**src/rtl/tetris_pkg.sv**
```systemverilog
// rtl/tetris_pkg.sv - shared board geometry, colours, engine states and score table
package tetris_pkg;

  localparam int BOARD_ROWS = 20;
  localparam int BOARD_COLS = 10;
  localparam int COLOR_W    = 24;

  localparam logic [COLOR_W-1:0] EMPTY_CELL = 24'd0;

  localparam logic [COLOR_W-1:0] COLOR_I = 24'h00FFFF;
  localparam logic [COLOR_W-1:0] COLOR_O = 24'hFFFF00;
  localparam logic [COLOR_W-1:0] COLOR_T = 24'hA000F0;
  localparam logic [COLOR_W-1:0] COLOR_S = 24'h00F000;
  localparam logic [COLOR_W-1:0] COLOR_Z = 24'hF00000;
  localparam logic [COLOR_W-1:0] COLOR_J = 24'h0000F0;
  localparam logic [COLOR_W-1:0] COLOR_L = 24'hF0A000;

  typedef enum logic [2:0] {IDLE, RD, CAP, WR, FILL, DONE} lce_state_e;

  localparam logic [10:0] SCORE_0 = 11'd0;
  localparam logic [10:0] SCORE_1 = 11'd40;
  localparam logic [10:0] SCORE_2 = 11'd100;
  localparam logic [10:0] SCORE_3 = 11'd300;
  localparam logic [10:0] SCORE_4 = 11'd1200;

  function automatic logic [10:0] score_for(input logic [4:0] n);
    case (n)
      5'd0:    return SCORE_0;
      5'd1:    return SCORE_1;
      5'd2:    return SCORE_2;
      5'd3:    return SCORE_3;
      default: return SCORE_4;
    endcase
  endfunction

endpackage

```
**src/rtl/row_full_detect.sv**
```systemverilog
// rtl/row_full_detect.sv - combinational check that every cell of a packed row is occupied
module row_full_detect
  import tetris_pkg::*;
#(
  parameter int NCOLS  = BOARD_COLS,
  parameter int CELL_W = COLOR_W
) (
  input  logic [NCOLS*CELL_W-1:0] row,
  output logic                    full
);

  always_comb begin
    full = 1'b1;
    for (int i = 0; i < NCOLS; i++) begin
      if (row[i*CELL_W +: CELL_W] == CELL_W'(EMPTY_CELL)) full = 1'b0;
    end
  end

endmodule

```
**src/rtl/line_clear_engine.sv**
```systemverilog
// rtl/line_clear_engine.sv - bottom-up full-row removal and board compaction over the column RAMs
// Optional score_delta output enabled by LINE_CLEAR_SCORE_EN.
module line_clear_engine #(
  parameter int ROWS    = tetris_pkg::BOARD_ROWS,
  parameter int COLS    = tetris_pkg::BOARD_COLS,
  parameter int COLOR_W = tetris_pkg::COLOR_W
) (
  input  logic                    clk,
  input  logic                    rst_n,
  input  logic                    start,
  output logic                    busy,
  output logic                    done,
  output logic [4:0]              lines_cleared,
  output logic [4:0]              ram_row,
  input  logic [COLS*COLOR_W-1:0] ram_rdata,
  output logic [COLS*COLOR_W-1:0] ram_wdata,
  output logic [COLS-1:0]         ram_we
`ifdef LINE_CLEAR_SCORE_EN
  ,
  output logic [10:0]             score_delta
`endif
);

  import tetris_pkg::*;

  localparam logic [4:0] LAST_ROW = 5'(ROWS - 1);
  localparam logic [4:0] MAX_CNT  = 5'(ROWS);

  lce_state_e state_q, state_d;

  logic [4:0]              rd_q, wr_q, cnt_q, cnt_d, row_q;
  logic [COLS*COLOR_W-1:0] buf_q;
  logic                    full_q, row_full;

  row_full_detect #(
    .NCOLS  (COLS),
    .CELL_W (COLOR_W)
  ) u_full (
    .row  (ram_rdata),
    .full (row_full)
  );

  always_ff @(posedge clk or negedge rst_n) begin
    if (!rst_n) state_q <= IDLE;
    else        state_q <= state_d;
  end

  always_comb begin
    cnt_d = cnt_q;
    if (state_q == WR && full_q && cnt_q != MAX_CNT) cnt_d = cnt_q + 5'd1;
  end

  always_comb begin
    state_d   = state_q;
    ram_row   = row_q;
    ram_wdata = '0;
    ram_we    = '0;
    case (state_q)
      IDLE: if (start) state_d = RD;
      RD: begin
        ram_row = rd_q;
        state_d = CAP;
      end
      CAP: state_d = WR;
      WR: begin
        // A surviving row already sitting at its destination needs no rewrite.
        if (!full_q && wr_q != rd_q) begin
          ram_row   = wr_q;
          ram_wdata = buf_q;
          ram_we    = '1;
        end
        if (rd_q == 5'd0) state_d = (cnt_d != 5'd0) ? FILL : DONE;
        else              state_d = RD;
      end
      FILL: begin
        ram_row = wr_q;
        ram_we  = '1;
        if (wr_q == 5'd0) state_d = DONE;
      end
      DONE:    state_d = IDLE;
      default: state_d = IDLE;
    endcase
  end

  assign busy = (state_q != IDLE);
  assign done = (state_q == DONE);

  always_ff @(posedge clk or negedge rst_n) begin
    if (!rst_n) begin
      rd_q          <= LAST_ROW;
      wr_q          <= LAST_ROW;
      cnt_q         <= 5'd0;
      row_q         <= 5'd0;
      buf_q         <= '0;
      full_q        <= 1'b0;
      lines_cleared <= 5'd0;
    end else begin
      row_q <= ram_row;
      case (state_q)
        IDLE: if (start) begin
          rd_q  <= LAST_ROW;
          wr_q  <= LAST_ROW;
          cnt_q <= 5'd0;
        end
        CAP: begin
          buf_q  <= ram_rdata;
          full_q <= row_full;
        end
        WR: begin
          cnt_q <= cnt_d;
          if (!full_q && wr_q != 5'd0) wr_q <= wr_q - 5'd1;
          if (rd_q != 5'd0)            rd_q <= rd_q - 5'd1;
        end
        FILL: if (wr_q != 5'd0) wr_q <= wr_q - 5'd1;
        default: ;
      endcase
      if (state_d == DONE) lines_cleared <= cnt_d;
    end
  end

`ifdef LINE_CLEAR_SCORE_EN
  always_ff @(posedge clk or negedge rst_n) begin
    if (!rst_n)                score_delta <= 11'd0;
    else if (state_d == DONE)  score_delta <= score_for(cnt_d);
  end
`endif

endmodule
```
**config.mk**
```make
export PLATFORM = asap7
export DESIGN_NAME = line_clear_engine
export DESIGN_NICKNAME = d
export VERILOG_FILES = /design/src/rtl/tetris_pkg.sv /design/src/rtl/row_full_detect.sv /design/src/rtl/line_clear_engine.sv
export SDC_FILE = /design/constraint.sdc
export NUM_CORES = 1
export LEC_CHECK = 0
export ABC_CLOCK_PERIOD_IN_PS = 530
export BUFFER_PORTS_ARGS = -buffer_cell BUFx2_ASAP7_75t_R
export CAP_MARGIN = 5
export CORE_ASPECT_RATIO = 0.75
export CORE_UTILIZATION = 43
export CORNER = BC
export CTS_CLUSTER_DIAMETER = 50
export DETAILED_ROUTE_END_ITERATION = 8
export PLACE_DENSITY = 0.77
export SETUP_SLACK_MARGIN = 20.0
export SYNTH_ARGS = -nofsm -noshare
export SYNTH_HDL_FRONTEND = slang
export SYNTH_SLANG_ARGS = --single-unit
```
**constraint.sdc**
```tcl
# times in ps, capacitances in fF
create_clock -name clk -period 530 [get_ports clk]
set_clock_uncertainty 20 [all_clocks]
set_input_delay 79.5 -clock clk [delete_from_list [all_inputs] [get_ports clk]]
set_output_delay 79.5 -clock clk [all_outputs]
set_load 3 [all_outputs]
```
==> results of run 1 <==
how the worst min path moves through the flow:
stage	cells after the start	endpoint	slack [ps]
after global placement	1	row_q[2]$_DFF_PN0_	17
after CTS	2	buf_q[174]$_DFFE_PN0P_	6
final	1	buf_q[166]$_DFFE_PN0P_	0.3
after floorplan	1	row_q[0]$_DFF_PN0_	22
after detailed placement	1	row_q[3]$_DFF_PN0_	17
after global routing	1	buf_q[163]$_DFFE_PN0P_	3
worst max-delay path, cell delays in order (launching register included):
cell         delay [ps]
DFFASRHQNx1          53
INVx1                26
OR3x1                38
OR3x4                57
BUFx6f               34
NOR2x1               21
BUFx2                22
cell usage after synthesis:
cell | instances | area share (%)
OA22x2 | 6 | 0.45
OR4x1 | 41 | 2.2
INVx1 | 22 | 0.50
OR3x1 | 15 | 0.68
BUFx6f | 2 | 0.15
BUFx2 | 98 | 3.7
NOR2x2 | 1 | 0.075
NAND3x1 | 1 | 0.083
OA33x2 | 4 | 0.30
OA21x2 | 13 | 0.69
INVx2 | 1 | 0.030
AOI22x1 | 1 | 0.075
OAI21x1 | 12 | 0.72
OR2x2 | 4 | 0.18
OA211x2 | 3 | 0.18
OR5x1 | 23 | 1.4
AOI21x1 | 5 | 0.30
AND4x1 | 2 | 0.11
AO32x1 | 2 | 0.12
AO22x1 | 1 | 0.068
AO21x2 | 2 | 0.11
AND5x1 | 2 | 0.12
DFFASRHQNx1 | 269 | 53
AND3x1 | 11 | 0.50
NOR2x1 | 482 | 22
TIEHIx1 | 1 | 0.023
NAND2x1 | 14 | 0.63
XNOR2x2 | 6 | 0.50
XOR2x2 | 2 | 0.17
AO211x2 | 1 | 0.12
AO21x1 | 249 | 11
AND2x2 | 5 | 0.23
metrics by stage:
step                total power, µW  hold slack, ps  worst slack (ps)
floorplan                       731            22.0               210
detailed placement              807            16.8               145
global route                   1380            2.91              57.7
global placement                806            16.6               151
finish                         1350           0.266              64.4
CTS                            1350            6.06              75.2
registers in the layout, indices dropped and copies added (netlist names):
signal	cells
lines_cleared	5
cnt_q	5
rd_q	5
wr_q	5
buf_q	240
row_q	5
state_q	3
full_q	1
final cells by class:
class,instances,area share (%)
Clock buffer,23,2.24
Clock inverter,2,0.0709
Inverter,23,0.413
Multi-Input combinational cell,908,33.8
Sequential cell,269,41.3
Tap cell,134,1.58
Tie cell,269,4.77
Timing Repair Buffer,523,15.8
power by group:
group | internal (µW) | leakage, µW | switching, µW
registers | 629 | 0.0319 | 36.8
clock network | 290 | 0.00551 | 261
logic | 61.1 | 0.0743 | 69.1
total | 981 | 0.112 | 367
metal layers:
layer	vias up	global-route usage (%)	wire length, µm
M2	8023	25.9	1750
M5	2	4.32	405
M1	5447	-	-
M3	1375	19.6	2190
M7	-	0	0
M6	0	0	0
M4	325	5.30	830
cell families (layout without fill, tap and decap cells):
kind of cell / count (synthesis) / count (layout)
flip-flops: 269 / 269
XOR/XNOR: 8 / 8
AND/OR/NAND/NOR: 601 / 601
other: 1 / 269
buffers and inverters: 123 / 571
AO/OA/AOI/OAI: 299 / 299
==> impl_metrics.py, run 1 <==
metrics = {
    "synth": {
        "yosys.area_share.xor_xnor_pct": 0.663,
        "synth_seq_cells": 269,
        "synth_comb_area_leader": "simple AND/OR/NAND/NOR gates",
        "synth_compound_area_share_pct": 14.4,
        "synth_warnings": 1,
        "netlist-cell-type-count": 32,
        "yosys.area_share.simple_pct": 27.9,
        "synthCells": 1301,
        "syn_area_um2": 194,
        "ys_seq_area_share_pct": 52.7,
        "synth.avg_cell_area_um2": 0.149,
        "synth_adder_area_share_pct": 0,
    },
    "clocking": {
        "post-cts-setup-buffer-count": 0,
        "htree_levels": 1,
        "cts.sinks": 269,
        "cts_root_buffer": "BUFx8",
        "cts_resized": 0,
        "clk_pin_slew_ps": 13,
        "cts_tree": "built",
        "clock_latency_ps": 63,
        "cts_buffers": 15,
        "cts_hold_buf": 0,
        "clk_path_buf_depth": 3,
    },
    "floorplanning": {
        "core_area_um2": 443,
        "die_h_um": 20.4,
        "io_pins": 505,
        "initial_core_util_pct": 43.8,
        "die_x_um": 26.5,
        "row_count": 67,
        "die_area_um2": 540,
    },
    "timing": {
        "worstMarginPinSlew_ps": 308,
        "rsz0062_at_grt": "no",
        "fin_crit_ps": 466,
        "hold_viol_final": 0,
        "slew_headroom_pct": 3.88,
        "setup_tns_ps": 0,
        "slew_violations": 0,
        "post-route-period-util_pct": 87.8,
        "fmax_mhz": 2150,
        "setup_viol": 0,
    },
    "drt": {
        "ant_nets": 0,
        "finalWirelength_um": 5180,
        "drc": 0,
        "detail_route.wl_per_cell_um": 2.41,
        "drt_pre_antenna_iters": 4,
        "vias_per_cell": 7.05,
        "vias": 15200,
        "drt_iter0_drc": 543,
    },
    "grt": {
        "grt_max_degree": 111,
        "grt_pass1_vias": 14100,
        "grt_use_total_pct": 11.1,
        "overflow": 0,
        "grt_pass1_wl_um": 7660,
    },
    "worst_setup_path": {
        "crit_start": "state_q[2]$_DFF_PN0_",
        "path_max_fanout": 58,
        "cp.required_ps": 431,
        "crit_type": "flop to primary output",
        "worstSetupEndpoint": "ram_wdata[118]",
        "timing.rr.start": "state_q[1]$_DFF_PN0_",
        "startpoint_type": "flop",
        "worstPathArrival_ps": 366,
        "cp-end-kind": "primary output",
        "reg2reg_depth": 5,
        "r2r_slack_ps": 211,
        "worstReg2RegEnd": "buf_q[98]$_DFFE_PN0P_",
    },
    "cells_and_area": {
        "layoutNonFillerInstCount": 2151,
        "drive_above_1_share_pct": 29.6,
        "fillCellCount": 2165,
        "ff_latch_area_um2": 102,
        "syn_to_final_growth_pct": 27.4,
        "mostFrequentLayoutCells": "BUFx2 (507), NOR2x1 (482), DFFASRHQNx1 (269), TIEHIx1 (269), AO21x1 (249)",
        "mostFrequentLayoutCell": "BUFx2",
        "final_util_pct": 55.8,
        "diodes": 0,
        "final_area_um2": 247,
        "nets": 2252,
        "multi_input_area_um2": 83.4,
    },
    "pwr": {
        "power.density_nw_per_um2": 5460,
        "cellLeakagePower_uw": 0.112,
        "vdd_ir_drop_max_mv": 2.44,
    },
    "placed_design": {
        "dp_cells": 2126,
        "gp_congestion": 0.623,
        "portBuffers": 504,
        "placed_cell_area_um2": 241,
        "post-dp-hpwl_um": 4040,
    },
    "job": {
        "cap_viol_max_count": 0,
    },
    "hold_path": {
        "hold_class": "primary input to asynchronous set/reset pin",
    },
    "run_status": {
        "status": "finished, final reports clean",
    },
}
No activity file was read; power rests on OpenSTA's default activity.
==> run 2, diff against run 1 <==
--- a/config.mk
+++ b/config.mk
@@ -9,11 +9,11 @@
 export BUFFER_PORTS_ARGS = -buffer_cell BUFx2_ASAP7_75t_R
 export CAP_MARGIN = 5
 export CORE_ASPECT_RATIO = 0.75
-export CORE_UTILIZATION = 43
+export CORE_UTILIZATION = 55
 export CORNER = BC
 export CTS_CLUSTER_DIAMETER = 50
 export DETAILED_ROUTE_END_ITERATION = 8
-export PLACE_DENSITY = 0.77
+export PLACE_DENSITY = 0.93
 export SETUP_SLACK_MARGIN = 20.0
 export SYNTH_ARGS = -nofsm -noshare
 export SYNTH_HDL_FRONTEND = slang
==> run 2 against run 1 <==
Against the previous run: clock-buffer cell count shrank 4; critical path type unchanged; the flow now finishes with violations (slew limit); largest cell class unchanged; global-route usage rose by 2.9 points; non-clock buffer count rose by 1.
==> impl_metrics.py, run 2 (synthesis results as in run 1) <==
metrics = {
    "floorplanning": {
        "die_x_um": 23.7,
        "io_pins": 505,
        "die_area_um2": 432,
        "die_h_um": 18.3,
        "row_count": 59,
        "initial_core_util_pct": 56.3,
        "core_area_um2": 344,
    },
    "worst_setup_path": {
        "startpoint_type": "flop",
        "cp-end-kind": "primary output",
        "cpLargestDelayFamily": "simple AND/OR/NAND/NOR gates",
        "cp.depth": 6,
        "cp.required_ps": 431,
        "critical_path.cell_chain": "INVx1 -> OR3x1 -> OR3x4 -> BUFx6f -> NOR2x1 -> BUFx2",
        "path_buf_inv": 3,
        "slowest_stage": "OR3x4",
        "reg2reg_depth": 5,
        "crit_type": "flop to primary output",
        "critical-path-max-stage-delay_ps": 73,
        "path_max_fanout": 48,
        "worstPathArrival_ps": 401,
        "r2r_slack_ps": 213,
    },
    "timing": {
        "slew_headroom_pct": -3.94,
        "setup_tns_ps": 0,
        "fin_crit_ps": 500,
        "post-route-period-util_pct": 94.4,
        "fmax_mhz": 2000,
        "hold_viol_final": 0,
        "worstMarginPinSlew_ps": 333,
        "slew_violations": 30,
        "rsz0062_at_grt": "no",
        "setup_viol": 0,
    },
    "grt": {
        "grt_pass1_wl_um": 7830,
        "grt_use_total_pct": 14.0,
        "grt_max_degree": 125,
        "grt_pass1_vias": 14100,
        "overflow": 0,
    },
    "hold_path": {
        "hold_class": "primary input to flop",
        "hold-path-cell-count": 2,
    },
    "clocking": {
        "clk_path_buf_depth": 3,
        "cts_resized": 0,
        "cts_hold_buf": 0,
        "cts.sinks": 269,
        "clock_latency_ps": 64,
        "cts_buffers": 15,
        "clk_pin_slew_ps": 25,
        "htree_levels": 1,
        "cts_root_buffer": "BUFx8",
        "post-cts-setup-buffer-count": 0,
        "cts_tree": "built",
    },
    "run_status": {
        "status": "complete, but fails checks",
        "violations": "slew limit",
    },
    "cells_and_area": {
        "mostFrequentLayoutCells": "BUFx2 (503), NOR2x1 (482), DFFASRHQNx1 (269), TIEHIx1 (269), AO21x1 (249)",
        "nets": 2253,
        "mostFrequentLayoutCell": "BUFx2",
        "ff_latch_area_um2": 102,
        "layoutNonFillerInstCount": 2135,
        "syn_to_final_growth_pct": 27.3,
        "drive_above_1_share_pct": 29.6,
        "regMostFlops": "buf_q",
        "largest_reg_flops": 240,
        "multi_input_area_um2": 83.4,
        "fillCellCount": 1551,
        "diodes": 0,
    },
    "placed_design": {
        "portBuffers": 504,
        "gp_congestion": 0.593,
        "dp_cells": 2111,
        "post-dp-hpwl_um": 4150,
    },
    "drt": {
        "finalWirelength_um": 5260,
        "drt_iter0_drc": 473,
        "wl_m3_um": 2300,
        "drt-m2-wl_um": 1580,
        "vias_per_cell": 7.24,
        "drt_pre_antenna_iters": 6,
        "wl_m4_um": 1040,
        "vias": 15500,
        "drc": 0,
        "ant_nets": 0,
        "dr.max_layer_used": "M7",
        "detail_route.wl_per_cell_um": 2.46,
    },
    "pwr": {
        "power.density_nw_per_um2": 5490,
        "combPwrFrac_pct": 9.7,
        "clockPowerShare_pct": 41.2,
        "vdd_ir_drop_max_mv": 4.37,
        "p_int_uw": 976,
        "switchingPower_uw": 377,
        "cellLeakagePower_uw": 0.112,
        "p_seq_share_pct": 49.2,
        "netSwitchingFraction_pct": 27.9,
    },
    "job": {
        "cap_viol_max_count": 0,
    },
}
-- run 2: cell count changes in the layout (fill, tap and decap cells not counted) --
cell       previous run  this run
INVx5                 1         2
BUFx6f               11         8
CKINVDCx8             0         1
BUFx2               507       503
BUFx3                 8        12
INVx4                 0         1
-- run 2: worst paths after layout --
check,start,to
hold reg to reg,row_q[0]$_DFF_PN0_,row_q[0]$_DFF_PN0_
setup reg to reg,state_q[1]$_DFF_PN0_,buf_q[106]$_DFFE_PN0P_
hold / removal,ram_rdata[114],buf_q[114]$_DFFE_PN0P_
min in group asynchronous,rst_n,buf_q[153]$_DFFE_PN0P_
setup / recovery,state_q[2]$_DFF_PN0_,ram_wdata[2]
max in group asynchronous,rst_n,buf_q[81]$_DFFE_PN0P_
-- run 2: final cells by class --
cell class              count  area share [%]
repair buffers            524            15.8
flip-flops and latches    269            41.4
tie cells                 269            4.77
multi-input cells         908            33.8
clock buffers              19            2.13
inverters                  23           0.414
clock inverters             5           0.278
well taps                 118            1.40
-- run 2: metrics by stage --
| stage | setup WS, ps | hold WS (ps) | total power (µW) | utilization (%) | cell area (µm²) |
|---|---|---|---|---|---|
| after floorplan | 210 | 22.0 | 731 | - | 205 |
| after global placement | 144 | 16.7 | 804 | 69.9 | 241 |
| after detailed placement | 136 | 16.4 | 806 | 69.9 | 241 |
| after CTS | 67.6 | 6.09 | 1350 | 71.6 | 246 |
| after global routing | 37.9 | 2.67 | 1380 | 71.6 | 246 |
| final | 29.5 | 3.83 | 1350 | 71.6 | 246 |
-- run 2: routing by layer --
layer | track usage [%] | vias to the layer above
M3 | 25.6 | 1696
M2 | 32.2 | 7984
M6 | 0 | 2
M4 | 7.32 | 326
M1 | - | 5448
M5 | 4.97 | 8
M7 | 0 | -
-- run 2: power groups by stage --
stage / combinational [µW] / clock, µW / sequential [µW]
after floorplan: 59.2 / 0 / 672
after global placement: 126 / 0 / 678
after detailed placement: 128 / 0 / 678
after CTS: 128 / 556 / 665
after global routing: 136 / 577 / 666
final: 131 / 557 / 665
==> run 3, diff against run 2 <==
--- a/config.mk
+++ b/config.mk
@@ -14,6 +14,7 @@
 export CTS_CLUSTER_DIAMETER = 50
 export DETAILED_ROUTE_END_ITERATION = 8
 export PLACE_DENSITY = 0.93
+export REMOVE_ABC_BUFFERS = 1
 export SETUP_SLACK_MARGIN = 20.0
 export SYNTH_ARGS = -nofsm -noshare
 export SYNTH_HDL_FRONTEND = slang
==> run 3 against run 2 <==
Against the previous run: the flow now finishes without violations; cell area hardly changed; cell count barely moved; sequential cell count unchanged; register-to-register slack improved by 12 ps; non-clock buffer count unchanged; critical path depth unchanged; largest power group unchanged.
==> impl_metrics.py, run 3 (synthesis results as in run 1) <==
metrics = {
    "run_status": {
        "status": "finished, final reports clean",
    },
    "floorplanning": {
        "io_pins": 505,
        "die_area_um2": 432,
        "die_x_um": 23.7,
        "die_h_um": 18.3,
        "core_area_um2": 344,
        "row_count": 59,
        "initial_core_util_pct": 56.3,
    },
    "timing": {
        "worstMarginPinSlew_ps": 223,
        "setup_viol": 0,
        "rsz0062_at_grt": "no",
        "hold_viol_final": 0,
        "worst_hold_slack_ps": 4.27,
        "post-route-period-util_pct": 88.4,
        "postLayoutSetupSlackWorst_ps": 61.3,
        "slew_violations": 0,
        "fin_crit_ps": 469,
        "slew_headroom_pct": 30.2,
        "fmax_mhz": 2130,
    },
    "grt": {
        "grt_max_degree": 102,
        "grt_use_total_pct": 13.9,
        "grt_pass1_vias": 14200,
        "overflow": 0,
        "grt_pass1_wl_um": 7810,
    },
    "worst_setup_path": {
        "crit_start": "state_q[2]$_DFF_PN0_",
        "startpoint_type": "flop",
        "crit_type": "flop to primary output",
        "worstPathArrival_ps": 369,
        "cp-end-kind": "primary output",
        "critical-path-max-stage-delay_ps": 59,
        "critical_path.cell_chain": "INVx1 -> OR3x1 -> OR3x4 -> BUFx6f -> NOR2x1 -> BUFx2",
        "slowest_stage": "OR3x4",
        "path_max_fanout": 45,
        "timing.rr.start": "state_q[1]$_DFF_PN0_",
        "cp.required_ps": 431,
    },
    "job": {
        "cap_viol_max_count": 0,
    },
    "cells_and_area": {
        "final_area_um2": 246,
        "nets": 2253,
        "syn_to_final_growth_pct": 27.2,
        "regMostFlops": "buf_q",
        "diodes": 0,
        "fillCellCount": 1520,
        "drive_above_1_share_pct": 29.7,
        "largest_reg_flops": 240,
        "mostFrequentLayoutCells": "BUFx2 (505), NOR2x1 (482), DFFASRHQNx1 (269), TIEHIx1 (269), AO21x1 (249)",
        "mostFrequentLayoutCell": "BUFx2",
    },
    "placed_design": {
        "gp_congestion": 0.600,
        "placed_cell_area_um2": 240,
        "post-place-ws_ps": 150,
        "portBuffers": 504,
        "post-dp-hpwl_um": 4050,
    },
    "clocking": {
        "cts_root_buffer": "BUFx8",
        "cts_tree": "built",
        "cts_buffers": 15,
        "cts_resized": 0,
        "clk_pin_slew_ps": 20,
        "htree_levels": 1,
        "cts_hold_buf": 0,
        "cts.sinks": 269,
        "clock_latency_ps": 63,
        "post-cts-setup-buffer-count": 0,
        "clk_path_buf_depth": 3,
    },
    "drt": {
        "vias_per_cell": 7.23,
        "ant_nets": 0,
        "detail_route.wl_per_cell_um": 2.43,
        "drc": 0,
        "finalWirelength_um": 5180,
        "vias": 15400,
        "drt_pre_antenna_iters": 4,
        "drt_iter0_drc": 517,
    },
    "hold_path": {
        "hold_class": "primary input to flop",
        "holdCritStartpoint": "ram_rdata[130]",
    },
    "pwr": {
        "vdd_ir_drop_max_mv": 4.09,
        "cellLeakagePower_uw": 0.111,
        "power.density_nw_per_um2": 5460,
    },
}
[run 3: layout make-up]
type	instances	area (µm²)	share of cell area (%)
flip-flops and latches	269	102	41.4
multi-input cells	908	83.4	33.8
repair buffers	524	38.9	15.8
tie cells	269	11.8	4.78
clock buffers	20	5.10	2.07
well taps	118	3.44	1.40
inverters	23	1.02	0.414
clock inverters	5	0.773	0.314
[run 3: per-stage QoR]
step	instances	TNS (ps)	total power [µW]	util, %
2_1_floorplan	1469	-325209	730	-
3_3_place_gp	2111	0	804	69.9
3_5_place_dp	2111	0	806	69.9
4_1_cts	2136	0	1340	71.6
5_1_grt	2136	0	1370	71.6
6_report	2136	0	1350	71.6
[run 3: critical path: cells and delay by family, from the launching register on]
kind / cells / cell delay, ps
and+or+nand+nor: 3 / 113
DFF: 1 / 54
buffers and inverters: 3 / 90
[run 3: path summary, 6_finish.rpt]
kind / cells after the start / slack (ps) / endpoint
min reg2reg: 1 / 17 / row_q[4]$_DFF_PN0_
max: 6 / 61 / ram_wdata[97]
min in group asynchronous: 1 / 9 / buf_q[47]$_DFFE_PN0P_
max in group asynchronous: 2 / 321 / buf_q[92]$_DFFE_PN0P_
min: 2 / 4 / buf_q[130]$_DFFE_PN0P_
max reg2reg: 5 / 225 / buf_q[90]$_DFFE_PN0P_
[run 3: per-layer routing]
layer	wire [µm]	up-vias	GRT usage, %	part of all wire, %
M4	1080	347	7.66	21
M6	0	0	0	0
M2	1460	7963	31.2	28
M3	2310	1681	25.7	44
M1	-	5449	-	-
M5	333	6	4.94	6.4
M7	0	-	0	0
[run 3: power breakdown]
group / leakage, µW / switching, µW / total [µW] / internal (µW)
sequential: 0.0319 / 36.7 / 665 / 628
clock: 0.00550 / 274 / 550 / 276
combinational: 0.0738 / 69.2 / 130 / 60.7
